--- src/rtl/col_sched.sv ---
// Column scheduler: latches an angular position and mode, then streams the selected column
// indices over valid/ready while holding a registered enable mask. Option: COL_SCHED_DROP_COUNT_EN.
module col_sched #(
  parameter int unsigned ROTATIONAL_RES = 1024,
  parameter int unsigned NUM_COLS       = 64,
  parameter int unsigned WINDOW         = 4
) (
  input  logic                              clk_in,
  input  logic                              rst_n_in,
  input  logic [$clog2(ROTATIONAL_RES)-1:0] dtheta_in,
  input  logic [1:0]                        mode_in,
  input  logic                              dtheta_valid_in,
  output logic [NUM_COLS-1:0]               col_indices_out,
  output logic [$clog2(NUM_COLS)-1:0]       col_idx_out,
  output logic                              col_valid_out,
  input  logic                              col_ready_in,
  output logic                              col_last_out,
  output logic                              sweep_done_out,
  output logic                              drop_out,
  output logic [15:0]                       drop_count_out
);

  localparam int unsigned DW = $clog2(ROTATIONAL_RES);
  localparam int unsigned CW = $clog2(NUM_COLS);

  localparam logic [0:0] StIdle  = 1'b0;
  localparam logic [0:0] StSweep = 1'b1;

  logic [0:0]          state_q, state_d;
  logic [CW-1:0]       col_q, col_d;
  logic [CW-1:0]       rem_q, rem_d;   // beats left after the current one
  logic [NUM_COLS-1:0] mask_q, mask_d;
  logic                pend_v_q, pend_v_d;
  logic [DW-1:0]       pend_dt_q, pend_dt_d;
  logic [1:0]          pend_md_q, pend_md_d;
  logic                done_q, done_d;
  logic                drop_q, drop_d;

  logic                hs, fin, use_pend, load;
  logic [DW-1:0]       ld_dt;
  logic [1:0]          ld_md;
  logic [CW-1:0]       ld_center, ld_start, ld_rem;
  logic [NUM_COLS-1:0] ld_mask;

  assign hs  = (state_q == StSweep) && col_ready_in;
  assign fin = hs && (rem_q == '0);
  // A fresh strobe on the final beat supersedes whatever sits in the pending slot.
  assign use_pend = (state_q == StSweep) && fin && !dtheta_valid_in && pend_v_q;
  assign ld_dt    = use_pend ? pend_dt_q : dtheta_in;
  assign ld_md    = use_pend ? pend_md_q : mode_in;

  always_comb begin
    ld_center = CW'(ld_dt >> (DW - CW));
    case (ld_md)
      2'd1: begin
        ld_start = ld_center - CW'(WINDOW);
        ld_rem   = CW'(2 * WINDOW);
      end
      2'd2: begin
        ld_start = ld_center;
        ld_rem   = '0;
      end
      default: begin
        ld_start = '0;
        ld_rem   = CW'(NUM_COLS - 1);
      end
    endcase
    // A column is enabled when its modular offset from the start lies within the span.
    for (int k = 0; k < NUM_COLS; k++) begin
      ld_mask[k] = (CW'(k) - ld_start) <= ld_rem;
    end
  end

  always_comb begin
    state_d   = state_q;
    col_d     = col_q;
    rem_d     = rem_q;
    mask_d    = mask_q;
    pend_v_d  = pend_v_q;
    pend_dt_d = pend_dt_q;
    pend_md_d = pend_md_q;
    done_d    = 1'b0;
    drop_d    = 1'b0;
    load      = 1'b0;
    if (state_q == StIdle) begin
      load = dtheta_valid_in;
    end else if (fin) begin
      if (dtheta_valid_in) begin
        load     = 1'b1;
        drop_d   = pend_v_q;
        pend_v_d = 1'b0;
      end else if (pend_v_q) begin
        load     = 1'b1;
        pend_v_d = 1'b0;
      end else begin
        state_d = StIdle;
        done_d  = 1'b1;
      end
    end else begin
      if (hs) begin
        col_d = col_q + 1'b1;
        rem_d = rem_q - 1'b1;
      end
      if (dtheta_valid_in) begin
        pend_v_d  = 1'b1;
        pend_dt_d = dtheta_in;
        pend_md_d = mode_in;
        drop_d    = pend_v_q;
      end
    end
    if (load) begin
      state_d = StSweep;
      col_d   = ld_start;
      rem_d   = ld_rem;
      mask_d  = ld_mask;
    end
  end

  always_ff @(posedge clk_in or negedge rst_n_in) begin
    if (!rst_n_in) begin
      state_q   <= StIdle;
      col_q     <= '0;
      rem_q     <= '0;
      mask_q    <= '0;
      pend_v_q  <= 1'b0;
      pend_dt_q <= '0;
      pend_md_q <= '0;
      done_q    <= 1'b0;
      drop_q    <= 1'b0;
    end else begin
      state_q   <= state_d;
      col_q     <= col_d;
      rem_q     <= rem_d;
      mask_q    <= mask_d;
      pend_v_q  <= pend_v_d;
      pend_dt_q <= pend_dt_d;
      pend_md_q <= pend_md_d;
      done_q    <= done_d;
      drop_q    <= drop_d;
    end
  end

`ifdef COL_SCHED_DROP_COUNT_EN
  logic [15:0] drop_cnt_q;
  always_ff @(posedge clk_in or negedge rst_n_in) begin
    if (!rst_n_in) begin
      drop_cnt_q <= '0;
    end else if (drop_d && (drop_cnt_q != 16'hFFFF)) begin
      drop_cnt_q <= drop_cnt_q + 16'd1;
    end
  end
  assign drop_count_out = drop_cnt_q;
`else
  assign drop_count_out = '0;
`endif

  assign col_valid_out   = (state_q == StSweep);
  assign col_idx_out     = col_q;
  assign col_last_out    = (state_q == StSweep) && (rem_q == '0);
  assign col_indices_out = mask_q;
  assign sweep_done_out  = done_q;
  assign drop_out        = drop_q;

endmodule

--- config.mk ---
export PLATFORM = ihp-sg13g2
export DESIGN_NAME = col_sched
export DESIGN_NICKNAME = d
export VERILOG_FILES = /design/src/rtl/col_sched.sv
export SDC_FILE = /design/constraint.sdc
export NUM_CORES = 1
export LEC_CHECK = 0
export BUFFER_PORTS_ARGS = -buffer_cell sg13g2_buf_2
export CAP_MARGIN = 25
export CELL_PAD_IN_SITES_DETAIL_PLACEMENT = 0
export CELL_PAD_IN_SITES_GLOBAL_PLACEMENT = 1
export CORE_MARGIN = 20
export CORE_UTILIZATION = 46
export DETAILED_ROUTE_END_ITERATION = 8
export PLACE_DENSITY_LB_ADDON = 0.1
export SLEW_MARGIN = 20
export SYNTH_ARGS = -nofsm -noshare
export SYNTH_HDL_FRONTEND = slang
export SYNTH_SLANG_ARGS = --single-unit
--- constraint.sdc ---
create_clock -name clk_in -period 2.14 [get_ports clk_in]
set_input_delay 0.107 -clock clk_in [delete_from_list [all_inputs] [get_ports clk_in]]
set_output_delay 0.107 -clock clk_in [all_outputs]
set_load 0.05 [all_outputs]
==> run summary, run 1 <==
Final hold vios = 0
Slew headroom = 82.80%
Peak VDD IR = 6.935 mV
Power share of the clock group = 21.4%
Final setup fails = 0
Sequential cell area = 4311 µm²
Max-fanout violation count = 1
Crit-path cells = dlygate4sd3_1 -> buf_2 -> nand2b_2 -> nor4_2 -> buf_2 -> buf_2 -> mux2_1 -> nor2_1 -> nand2b_1 -> xnor2_1 -> nand2_1 -> a221oi_1
Design Power = 0.007772 W
Hold Crit Class = in2async
Most frequent cell after synthesis = o21ai_1
Finished layout cell area = 14160 µm²
Avg Synthesized Cell Area = 14.20 µm²
Bufs on Longest Clock Path = 2
Drt initial violations = 484
Routability-driven placement congestion ratio = 0.5732
Antenna Cells = 0
Internal power = 0.005098 W
Violated checks = fanout limit
Multi-input logic area = 6517 µm²
# rows = 42
Number of tapcells = 0
Top cells by area, synth = dfrbpq_1 (35%), mux2_1 (8.5%), o21ai_1 (8.0%), nand2_1 (4.8%), a21oi_1 (4.2%)
Largest net degree at the start of global routing = 17
Crit path kind = in2reg
Residual DRC = 0
Smallest hold slack = 0.02880 ns
Critical Path Fanout Max = 8
Core footprint = 25760 µm²
# nets final = 1061
Crit path buf inv count = 4
Yosys top cell area share = 35.38%
Clock slew at reported path FFs = 0.03 ns
Worst skew pair latency = 0.30 ns
Initial DRT Pass Iterations = 4
Worst path top cell family by delay = simple AND/OR/NAND/NOR gates
Max Clock Skew = 0.006090 ns
Clock period minus worst slack = 2.043 ns
Seq pwr share = 43.4%
Fmax = 489.4 MHz
Die width = 202.8 µm
CP Data Arrival Time = 2.21 ns
Slowest CP cell = dlygate4sd3_1
Share of cells above drive strength 1 = 14.65%
Critical path data required time = 2.30 ns
Final WL = 32150 µm
Most frequent CP cell = buf_2
P per Cell Area = 548.9 nW/µm²
Max cap viols = 0
Setup slack at placement = 0.05466 ns
Gr usage total = 10.33%
Post-DR wirelength/cell = 30.59 µm
Ys flop type = dfrbpq_1
Routed vias/inst = 6.508
Leakage power = 795.0 nW
TritonCTS clock tree = done
Initial Util = 47.32%
Die Y = 202.8 µm
Die footprint = 41120 µm²
First-pass GRT wire length = 49080 µm
Area post-placement = 13310 µm²
Area grow syn2layout = 16.18%
Routed Antenna Nets = 0
Area of the mapped netlist = 12190 µm²
Root buf cell = buf_8
Synthesized instance count = 858
Clock sink count = 88
Number of global-route vias before repair = 6898
Yosys cell types = 37
Antenna violations before repair = 0
Sw frac = 34.40%
Final Max Tran Viols = 0
IO Pins = 106
Final period util = 95.48%
CTS Buf Count = 17
Cell taking the most area after synthesis = dfrbpq_1
Worst Tran Pin Value = 0.4312 ns
Switch Pwr = 0.002673 W
Dpl hpwl = 26170 µm
H-tree depth = 4
Status = complete, but fails checks
Vias post-DR = 6840
Post-synth top cells = o21ai_1 (108), dfrbpq_1 (88), nand2_1 (81), buf_1 (60), mux2_1 (57)
Yosys warns = 1
Fill cell count = 1518
FF+latch count, synth = 88
Combinational Power Share = 35.2%
Worst Setup Slack, final = 0.09663 ns
Port Buffers = 85
Grt total ovfl = 0
Max incr delay on CP = 0.36 ns
Setup crit end kind = register
Worst Setup Start Kind = primary input
Sequential area share after synthesis = 35.38%
## repair_timing
item,in CTS,in global routing
gates resized for setup,0,1
setup buffers,0,1
hold endpoints to repair,3,0
endpoints found under the setup margin,0,53
hold buffers,2,0
## state kept, by name, indices dropped and copies added (netlist names)
signal	flops
rem_q	6
col_valid_out	1
pend_dt_q	6
col_idx_out	6
sweep_done_out	1
pend_v_q	1
col_indices_out	64
drop_out	1
pend_md_q	2
## power groups by stage
stage | registers [W] | logic, W | clock network, W
detailed placement | 0.00340 | 0.00273 | 0
floorplan | 0.00429 | 0.00103 | 0
global route | 0.00343 | 0.00293 | 0.00176
finish | 0.00337 | 0.00274 | 0.00166
global placement | 0.00337 | 0.00271 | 0
CTS | 0.00338 | 0.00275 | 0.00170
## through the flow
| stage | std cells | TNS (ns) | utilization, % |
|---|---|---|---|
| floorplan | 873 | 0 | - |
| global placement | 1023 | 0 | 51.69 |
| detailed placement | 1023 | 0 | 51.69 |
| CTS | 1050 | 0 | 54.90 |
| global route | 1051 | -0.002284 | 54.97 |
| finish | 1051 | 0 | 54.97 |
## cell type report
class / count / share of cell area, %
clock inverters: 8 / 0.3075
repair buffers: 259 / 15.65
tie cells: 16 / 0.8201
inverters: 38 / 1.461
multi-input cells: 625 / 46.03
flip-flops and latches: 88 / 30.45
clock buffers: 17 / 5.292
## worst paths after layout
check,slack (ns),start,to,cells after the start
max,0.1,dtheta_valid_in,col_indices_out[58],12
min,0.03,rst_n_in,col_indices_out[16],1
max reg2reg,0.11,rem_q[0],col_indices_out[58],10
min reg2reg,0.28,col_indices_out[57],col_indices_out[57],2
max in group asynchronous,1.49,rst_n_in,col_indices_out[15],4
min in group clk_in,0.04,dtheta_in[9],pend_dt_q[9],2
## per-layer routing
metal,track usage (%),wire length [µm],vias up,part of all wire [%]
Metal1,-,-,3364,-
Metal2,24.51,15500,3241,48
Metal3,17.42,15230,227,47
Metal4,0.09628,1381,8,4.3
Metal5,0,44,-,0.14
## cells by family after synthesis
group           Yosys count  synth area share [%]
xor+xnor                 29                 3.454
compound gates          235                 19.18
simple gates            303                 22.10
buf+inv                 144                 11.18
mux                      58                 8.651
other cells               1               0.05956
flops                    88                 35.38
## placed cells by master (no fill, tap or decap), drive strengths merged, types with 7 or more instances in the layout
cell type / Yosys / layout
xnor2: 22 / 22
mux2: 58 / 58
a221oi: 8 / 8
xor2: 7 / 7
nand2: 85 / 85
nand2b: 22 / 22
nor2b: 10 / 10
a21o: 21 / 21
buf: 106 / 274
tielo: 1 / 16
a21oi: 59 / 59
nand3: 34 / 34
inv: 38 / 46
nor3: 25 / 25
or2: 12 / 12
nand3b: 13 / 13
and3: 7 / 7
and2: 19 / 19
o21ai: 108 / 108
nor2: 56 / 56
a22oi: 39 / 39
dfrbpq: 88 / 88
nor4: 9 / 9
(Power assumes the default switching activity.)
==> run 2: changes to the inputs <==
==> constraint.sdc (replaced) <==
create_clock -name clk_in -period 1.95 [get_ports clk_in]
set_input_delay 0.0975 -clock clk_in [delete_from_list [all_inputs] [get_ports clk_in]]
set_output_delay 0.0975 -clock clk_in [all_outputs]
set_load 0.05 [all_outputs]
==> run 2 against run 1 <==
The run still ends with fanout limit unresolved. Sequential power is 9.2% higher. Routed wire length is 0.75% higher. Combinational power is 14% higher. Hold slack better by 0.0014 ns. Critical endpoint is now col_indices_out[3]. Largest cell class unchanged. Cell area is 6.0% higher. Critical path depth is 1 higher. Clock power is 10% higher. Setup slack worse by 0.080 ns. Via count is 3.0% higher. Sequential share of layout area is 1.7 points lower. Core utilization is 3.3 points higher. Sequential cell count stayed put.
==> run summary, run 2 (synthesis gave the netlist of run 1 again) <==
Port Buffers = 85 (unchanged)
Drt initial violations = 489 (was 484)
Initial DRT Pass Iterations = 4 (unchanged)
Most common cell after layout, fill and taps aside = buf_1 (unchanged)
TritonCTS clock tree = done (unchanged)
Die width = 202.8 µm (unchanged)
Area grow syn2layout = 23.18% (was 16.18%)
Die Y = 202.8 µm (unchanged)
Grt total ovfl = 0 (unchanged)
CTS Buf Count = 17 (unchanged)
Max FFs per register = 64 (unchanged)
Number of tapcells = 0 (unchanged)
Setup TNS after final layout = 0 ns (unchanged)
First-pass GRT wire length = 49870 µm (was 49080 µm)
Hold Crit Class = in2reg (was in2async)
Number of global-route vias before repair = 7295 (was 6898)
Design Power = 0.008622 W (was 0.007772 W)
P per Cell Area = 574.3 nW/µm² (was 548.9 nW/µm²)
CP Data Arrival Time = 2.13 ns (was 2.21 ns)
Routability-driven placement congestion ratio = 0.5742 (was 0.5732)
# rows = 42 (unchanged)
Final setup fails = 0 (unchanged)
Routed vias/inst = 6.265 (was 6.508)
# placed instances = 1090 (was 1023)
Post-DR wirelength/cell = 28.79 µm (was 30.59 µm)
Most frequent cells in the layout = buf_1 (178), buf_2 (122), o21ai_1 (108) (was buf_1 (136), buf_2 (113), o21ai_1 (108))
Worst skew pair latency = 0.32 ns (was 0.30 ns)
Final WL = 32390 µm (was 32150 µm)
Critical Path Fanout Max = 7 (was 8)
Core footprint = 25760 µm² (unchanged)
Clock sink count = 88 (unchanged)
Routed Antenna Nets = 0 (unchanged)
Final period util = 99.17%
Post-Layout Cell Count = 1125 (was 1051)
Root buf cell = buf_8 (unchanged)
Crit path kind = in2reg (unchanged)
Die footprint = 41120 µm² (unchanged)
Leakage power = 756.8 nW (was 795.0 nW)
Worst Setup Start Kind = primary input (unchanged)
Antenna Cells = 0 (unchanged)
Largest net degree at the start of global routing = 17 (unchanged)
Max-fanout violation count = 1 (unchanged)
Fmax = 517.1 MHz
Final hold vios = 0 (unchanged)
H-tree depth = 4 (unchanged)
RSZ-0062 raised after global routing = yes
Critical path data required time = 2.15 ns (was 2.30 ns)
Bufs on Longest Clock Path = 2 (unchanged)
IO Pins = 106 (unchanged)
# nets final = 1135 (was 1061)
Worst Tran Pin Value = 0.4463 ns (was 0.4312 ns)
Clock slew at reported path FFs = 0.03 ns (about the same)
Clock period minus worst slack = 1.934 ns
Final Max Tran Viols = 0 (unchanged)
Initial Util = 47.32% (unchanged)
Max cap viols = 0 (unchanged)
Residual DRC = 0 (unchanged)
Setup crit end kind = register (unchanged)
Status = complete, but fails checks (unchanged)
Violated checks = fanout limit (unchanged)
Dpl hpwl = 26330 µm (was 26170 µm)
Post-layout util = 58.28% (was 54.97%)
Max Clock Skew = 0.03525 ns (was 0.006090 ns)
Share of cells above drive strength 1 = 17.24% (was 14.65%)
Antenna violations before repair = 0 (unchanged)
Gr usage total = 10.49% (was 10.33%)
Peak VDD IR = 8.608 mV (was 6.935 mV)
Smallest hold slack = 0.03024 ns (was 0.02880 ns)
Slew headroom = 82.20% (was 82.80%)
Fill cell count = 1480 (was 1518)
Vias post-DR = 7048 (was 6840)
## run 2: layer usage
metal | routed length [µm] | global-route usage, % | vias up
Metal1 | - | - | 3519
Metal2 | 15730 | 24.52 | 3304
Metal3 | 15460 | 17.94 | 225
Metal4 | 1207 | 0.1819 | 0
Metal5 | 0 | 0 | -
## run 2: final timing paths
path / start / end / slack (ns) / depth (start not counted)
worst max-delay path: dtheta_valid_in / col_indices_out[3] / 0.02 / 13
worst min-delay path: mode_in[1] / pend_md_q[1] / 0.03 / 2
worst max register to register: rem_q[0] / col_indices_out[3] / 0.02 / 11
worst min register to register: col_indices_out[53] / col_indices_out[53] / 0.28 / 2
max in group asynchronous: rst_n_in / col_indices_out[6] / 1.00 / 5
min in group asynchronous: rst_n_in / col_indices_out[59] / 0.39 / 2
## run 2: area by class of cell
class	count	area, µm²	share of cell area, %
Inverter	38	206.8	1.378
Clock buffer	17	749.3	4.992
Clock inverter	8	43.55	0.2901
Multi-Input combinational cell	625	6559	43.69
Tie cell	16	116.1	0.7735
Sequential cell	88	4311	28.72
Timing Repair Buffer	333	3026	20.16
## run 2: worst max-delay path, cell delays in order
cell and delay, ns:
dlygate4sd3_1 0.36, buf_2 0.10, nand2b_2 0.15, nor4_2 0.16
buf_2 0.13, buf_8 0.09, mux2_1 0.18, a22oi_1 0.20
buf_8 0.14, buf_1 0.09, a22oi_1 0.12, o21ai_1 0.18
mux2_1 0.14
## run 2: stage by stage
stage,instance area [µm²],setup slack [ns]
after floorplan,12300,0.06373
after global placement,14020,0.02506
after detailed placement,14030,-0.009124
after CTS,14870,-0.01106
after global routing,15010,-0.03811
final,15010,0.01625
## run 2: power by group
group	internal, W	switching (W)
combinational	0.00101	0.00210
sequential	0.00342	0.000264
clock	0.00124	0.000583
total	0.00567	0.00295
## run 2: timing repair
action,CTS,global route
gates resized for setup,2,18
hold buffers,1,1
setup endpoints to repair,6,48
setup buffers,3,6
pin swaps,2,11
endpoints found under the hold margin,3,5
==> run 3: changes to the inputs <==
--- a/config.mk
+++ b/config.mk
@@ -7,11 +7,12 @@
 export LEC_CHECK = 0
 export BUFFER_PORTS_ARGS = -buffer_cell sg13g2_buf_2
 export CAP_MARGIN = 25
-export CELL_PAD_IN_SITES_DETAIL_PLACEMENT = 0
-export CELL_PAD_IN_SITES_GLOBAL_PLACEMENT = 1
+export CELL_PAD_IN_SITES_DETAIL_PLACEMENT = 1
+export CELL_PAD_IN_SITES_GLOBAL_PLACEMENT = 2
 export CORE_MARGIN = 20
-export CORE_UTILIZATION = 46
+export CORE_UTILIZATION = 38
 export DETAILED_ROUTE_END_ITERATION = 8
+export GPL_TIMING_DRIVEN = 0
 export PLACE_DENSITY_LB_ADDON = 0.1
 export SLEW_MARGIN = 20
 export SYNTH_ARGS = -nofsm -noshare
==> run 3 against run 2 <==
The run ends with fanout limit, setup timing unresolved. Critical path depth rose by 2. Die area rose by 17%. Total power rose by 6.6%. Combinational power rose by 15%. Non-clock buffer count rose by 72. Clock-buffer cell count did not move. First-iteration DRC count rose by 21%. Sequential cell count did not move. Register-to-register slack got worse by 0.26 ns. Via count rose by 15%. Cell count rose by 6.4%. Maximum frequency fell by 12%.
==> run summary, run 3 (synthesis gave the netlist of run 1 again) <==
DR WL Metal4 = 3570 µm (was 1207 µm)
Antenna violations before repair = 0 (unchanged)
Worst Setup Start Kind = register (was primary input)
Peak VDD IR = 11.20 mV (was 8.608 mV)
Final WL = 47600 µm (was 32390 µm)
Routed vias/inst = 6.784 (was 6.265)
Clock slew at reported path FFs = 0.03 ns (about the same)
Finished layout cell area = 17490 µm² (was 15010 µm²)
Max-fanout violation count = 1 (unchanged)
Die footprint = 48000 µm² (was 41120 µm²)
Max FFs per register = 64 (unchanged)
Final setup fails = 65 (was 0)
Final hold vios = 0 (unchanged)
Leakage power = 877.5 nW (was 756.8 nW)
# placed instances = 1029 (was 1090)
Largest net degree at the start of global routing = 17 (unchanged)
Slew headroom = 87.10% (was 82.20%)
Crit path kind = reg2reg (was in2reg)
Final period util = 112.3% (was 99.17%)
Most frequent cells in the layout = buf_1 (182), buf_2 (123), o21ai_1 (108) (was buf_1 (178), buf_2 (122), o21ai_1 (108))
H-tree depth = 4 (unchanged)
Max Clock Skew = 0.02933 ns (was 0.03525 ns)
Critical path data required time = 2.12 ns (was 2.15 ns)
IO Pins = 106 (unchanged)
Max cap viols = 0 (unchanged)
Worst Tran Pin Value = 0.3236 ns (was 0.4463 ns)
Critical Path Fanout Max = 8 (was 7)
Fill cell count = 2116 (was 1480)
Number of global-route vias before repair = 8140 (was 7295)
Antenna Cells = 0 (unchanged)
# rows = 46 (was 42)
Core footprint = 31050 µm² (was 25760 µm²)
Residual DRC = 0 (unchanged)
Smallest hold slack = 0.04299 ns (was 0.03024 ns)
CP Data Arrival Time = 2.36 ns (was 2.13 ns)
Gr usage total = 12.42% (was 10.49%)
Share of cells above drive strength 1 = 29.57% (was 17.24%)
Fmax = 456.7 MHz (was 517.1 MHz)
Setup crit end kind = register (unchanged)
Worst Setup Slack, final = -0.2395 ns (was 0.01625 ns)
Design Power = 0.009189 W (was 0.008622 W)
Die width = 219.1 µm (was 202.8 µm)
Status = complete, but fails checks (unchanged)
Initial Util = 39.25% (was 47.32%)
P per Cell Area = 525.3 nW/µm² (was 574.3 nW/µm²)
Final Max Tran Viols = 0 (unchanged)
Port Buffers = 79 (was 85)
Most common cell after layout, fill and taps aside = buf_1 (unchanged)
Area post-placement = 13570 µm² (was 14030 µm²)
Clock sink count = 88 (unchanged)
CTS Buf Count = 17 (unchanged)
TritonCTS clock tree = done (unchanged)
Post-DR wirelength/cell = 39.77 µm (was 28.79 µm)
Routability-driven placement congestion ratio = 0.5168 (was 0.5742)
Number of tapcells = 0 (unchanged)
Wl on Metal2 = 22810 µm (was 15730 µm)
First-pass GRT wire length = 65760 µm (was 49870 µm)
Root buf cell = buf_8 (unchanged)
Initial DRT Pass Iterations = 5 (was 4)
Area grow syn2layout = 43.55% (was 23.18%)
Grt total ovfl = 0 (unchanged)
Vias post-DR = 8121 (was 7048)
Routed Antenna Nets = 0 (unchanged)
Dpl hpwl = 33800 µm (was 26330 µm)
Metal3 WL = 21070 µm (was 15460 µm)
Bufs on Longest Clock Path = 2 (unchanged)
Violated checks = fanout limit, setup timing (was fanout limit)
RSZ-0062 raised after global routing = yes (unchanged)
Die Y = 219.1 µm (was 202.8 µm)
Clock period minus worst slack = 2.189 ns (was 1.934 ns)
# nets final = 1207 (was 1135)
Post-Layout Cell Count = 1197 (was 1125)
Hold Crit Class = in2reg (unchanged)
Worst skew pair latency = 0.32 ns (about the same)
Drt initial violations = 591 (was 489)
-- run 3: cell type report --
cell class / count / area (µm²) / share of cell area, %
timing repair buffer: 309 / 3888 / 22.23
buffer: 96 / 1234 / 7.052
clock inverter: 8 / 43.55 / 0.2489
clock buffer: 17 / 749.3 / 4.283
tie: 16 / 116.1 / 0.6638
inverter: 38 / 206.8 / 1.182
sequential: 88 / 4315 / 24.66
multi-input combinational: 625 / 6942 / 39.68
-- run 3: worst paths after layout --
kind / start / endpoint / slack (ns) / cells past startpoint
min in group asynchronous: rst_n_in / col_indices_out[8] / 0.16 / 2
max reg2reg: rem_q[0] / col_indices_out[32] / -0.24 / 15
max in group asynchronous: rst_n_in / col_idx_out[5] / 0.56 / 6
min: dtheta_in[9] / pend_dt_q[9] / 0.04 / 2
max: rem_q[0] / col_indices_out[32] / -0.24 / 15
min reg2reg: col_indices_out[56] / col_indices_out[56] / 0.29 / 2
-- run 3: where the power goes --
| part | internal (W) | switching, W |
|---|---|---|
| combinational | 0.00126 | 0.00234 |
| clock | 0.00124 | 0.000646 |
| sequential | 0.00342 | 0.000278 |
| total | 0.00592 | 0.00326 |
-- run 3: what timing repair did --
item	in CTS	in global routing
setup buffers	105	53
gates cloned	0	0
endpoints found under the hold margin	3	0
pin swaps	96	78
endpoints found under the setup margin	76	76
resized for setup	222	80
hold buffers	1	0
-- run 3: per-stage QoR --
| stage | TNS [ns] | utilization (%) | worst slack [ns] |
|---|---|---|---|
| 2_1_floorplan | 0 | - | 0.06373 |
| 4_1_cts | -6.654 | 53.45 | -0.2019 |
| 6_report | -10.07 | 56.35 | -0.2395 |
| 3_3_place_gp | -13.06 | 41.91 | -0.3537 |
| 3_5_place_dp | -80.04 | 43.71 | -1.341 |
| 5_1_grt | -14.16 | 56.35 | -0.2837 |
-- run 3: routing by layer --
layer | vias to the layer above | global-route usage [%] | part of all wire [%]
Metal5 | - | 0.1157 | 0.31
Metal4 | 15 | 0.7531 | 7.5
Metal2 | 3998 | 29.58 | 48
Metal3 | 441 | 20.28 | 44
Metal1 | 3667 | - | -
-- run 3: worst max-delay path: stages, from the launching register on --
cell      delay [ns]
dfrbpq_2        0.19
or4_1           0.24
buf_8           0.10
nor4_2          0.14
buf_8           0.13
buf_16          0.08
buf_1           0.07
buf_2           0.09
or3_1           0.13
and2_2          0.13
buf_8           0.09
buf_8           0.09
a21o_1          0.14
or2_1           0.12
nand3_1         0.22
a22oi_1         0.12
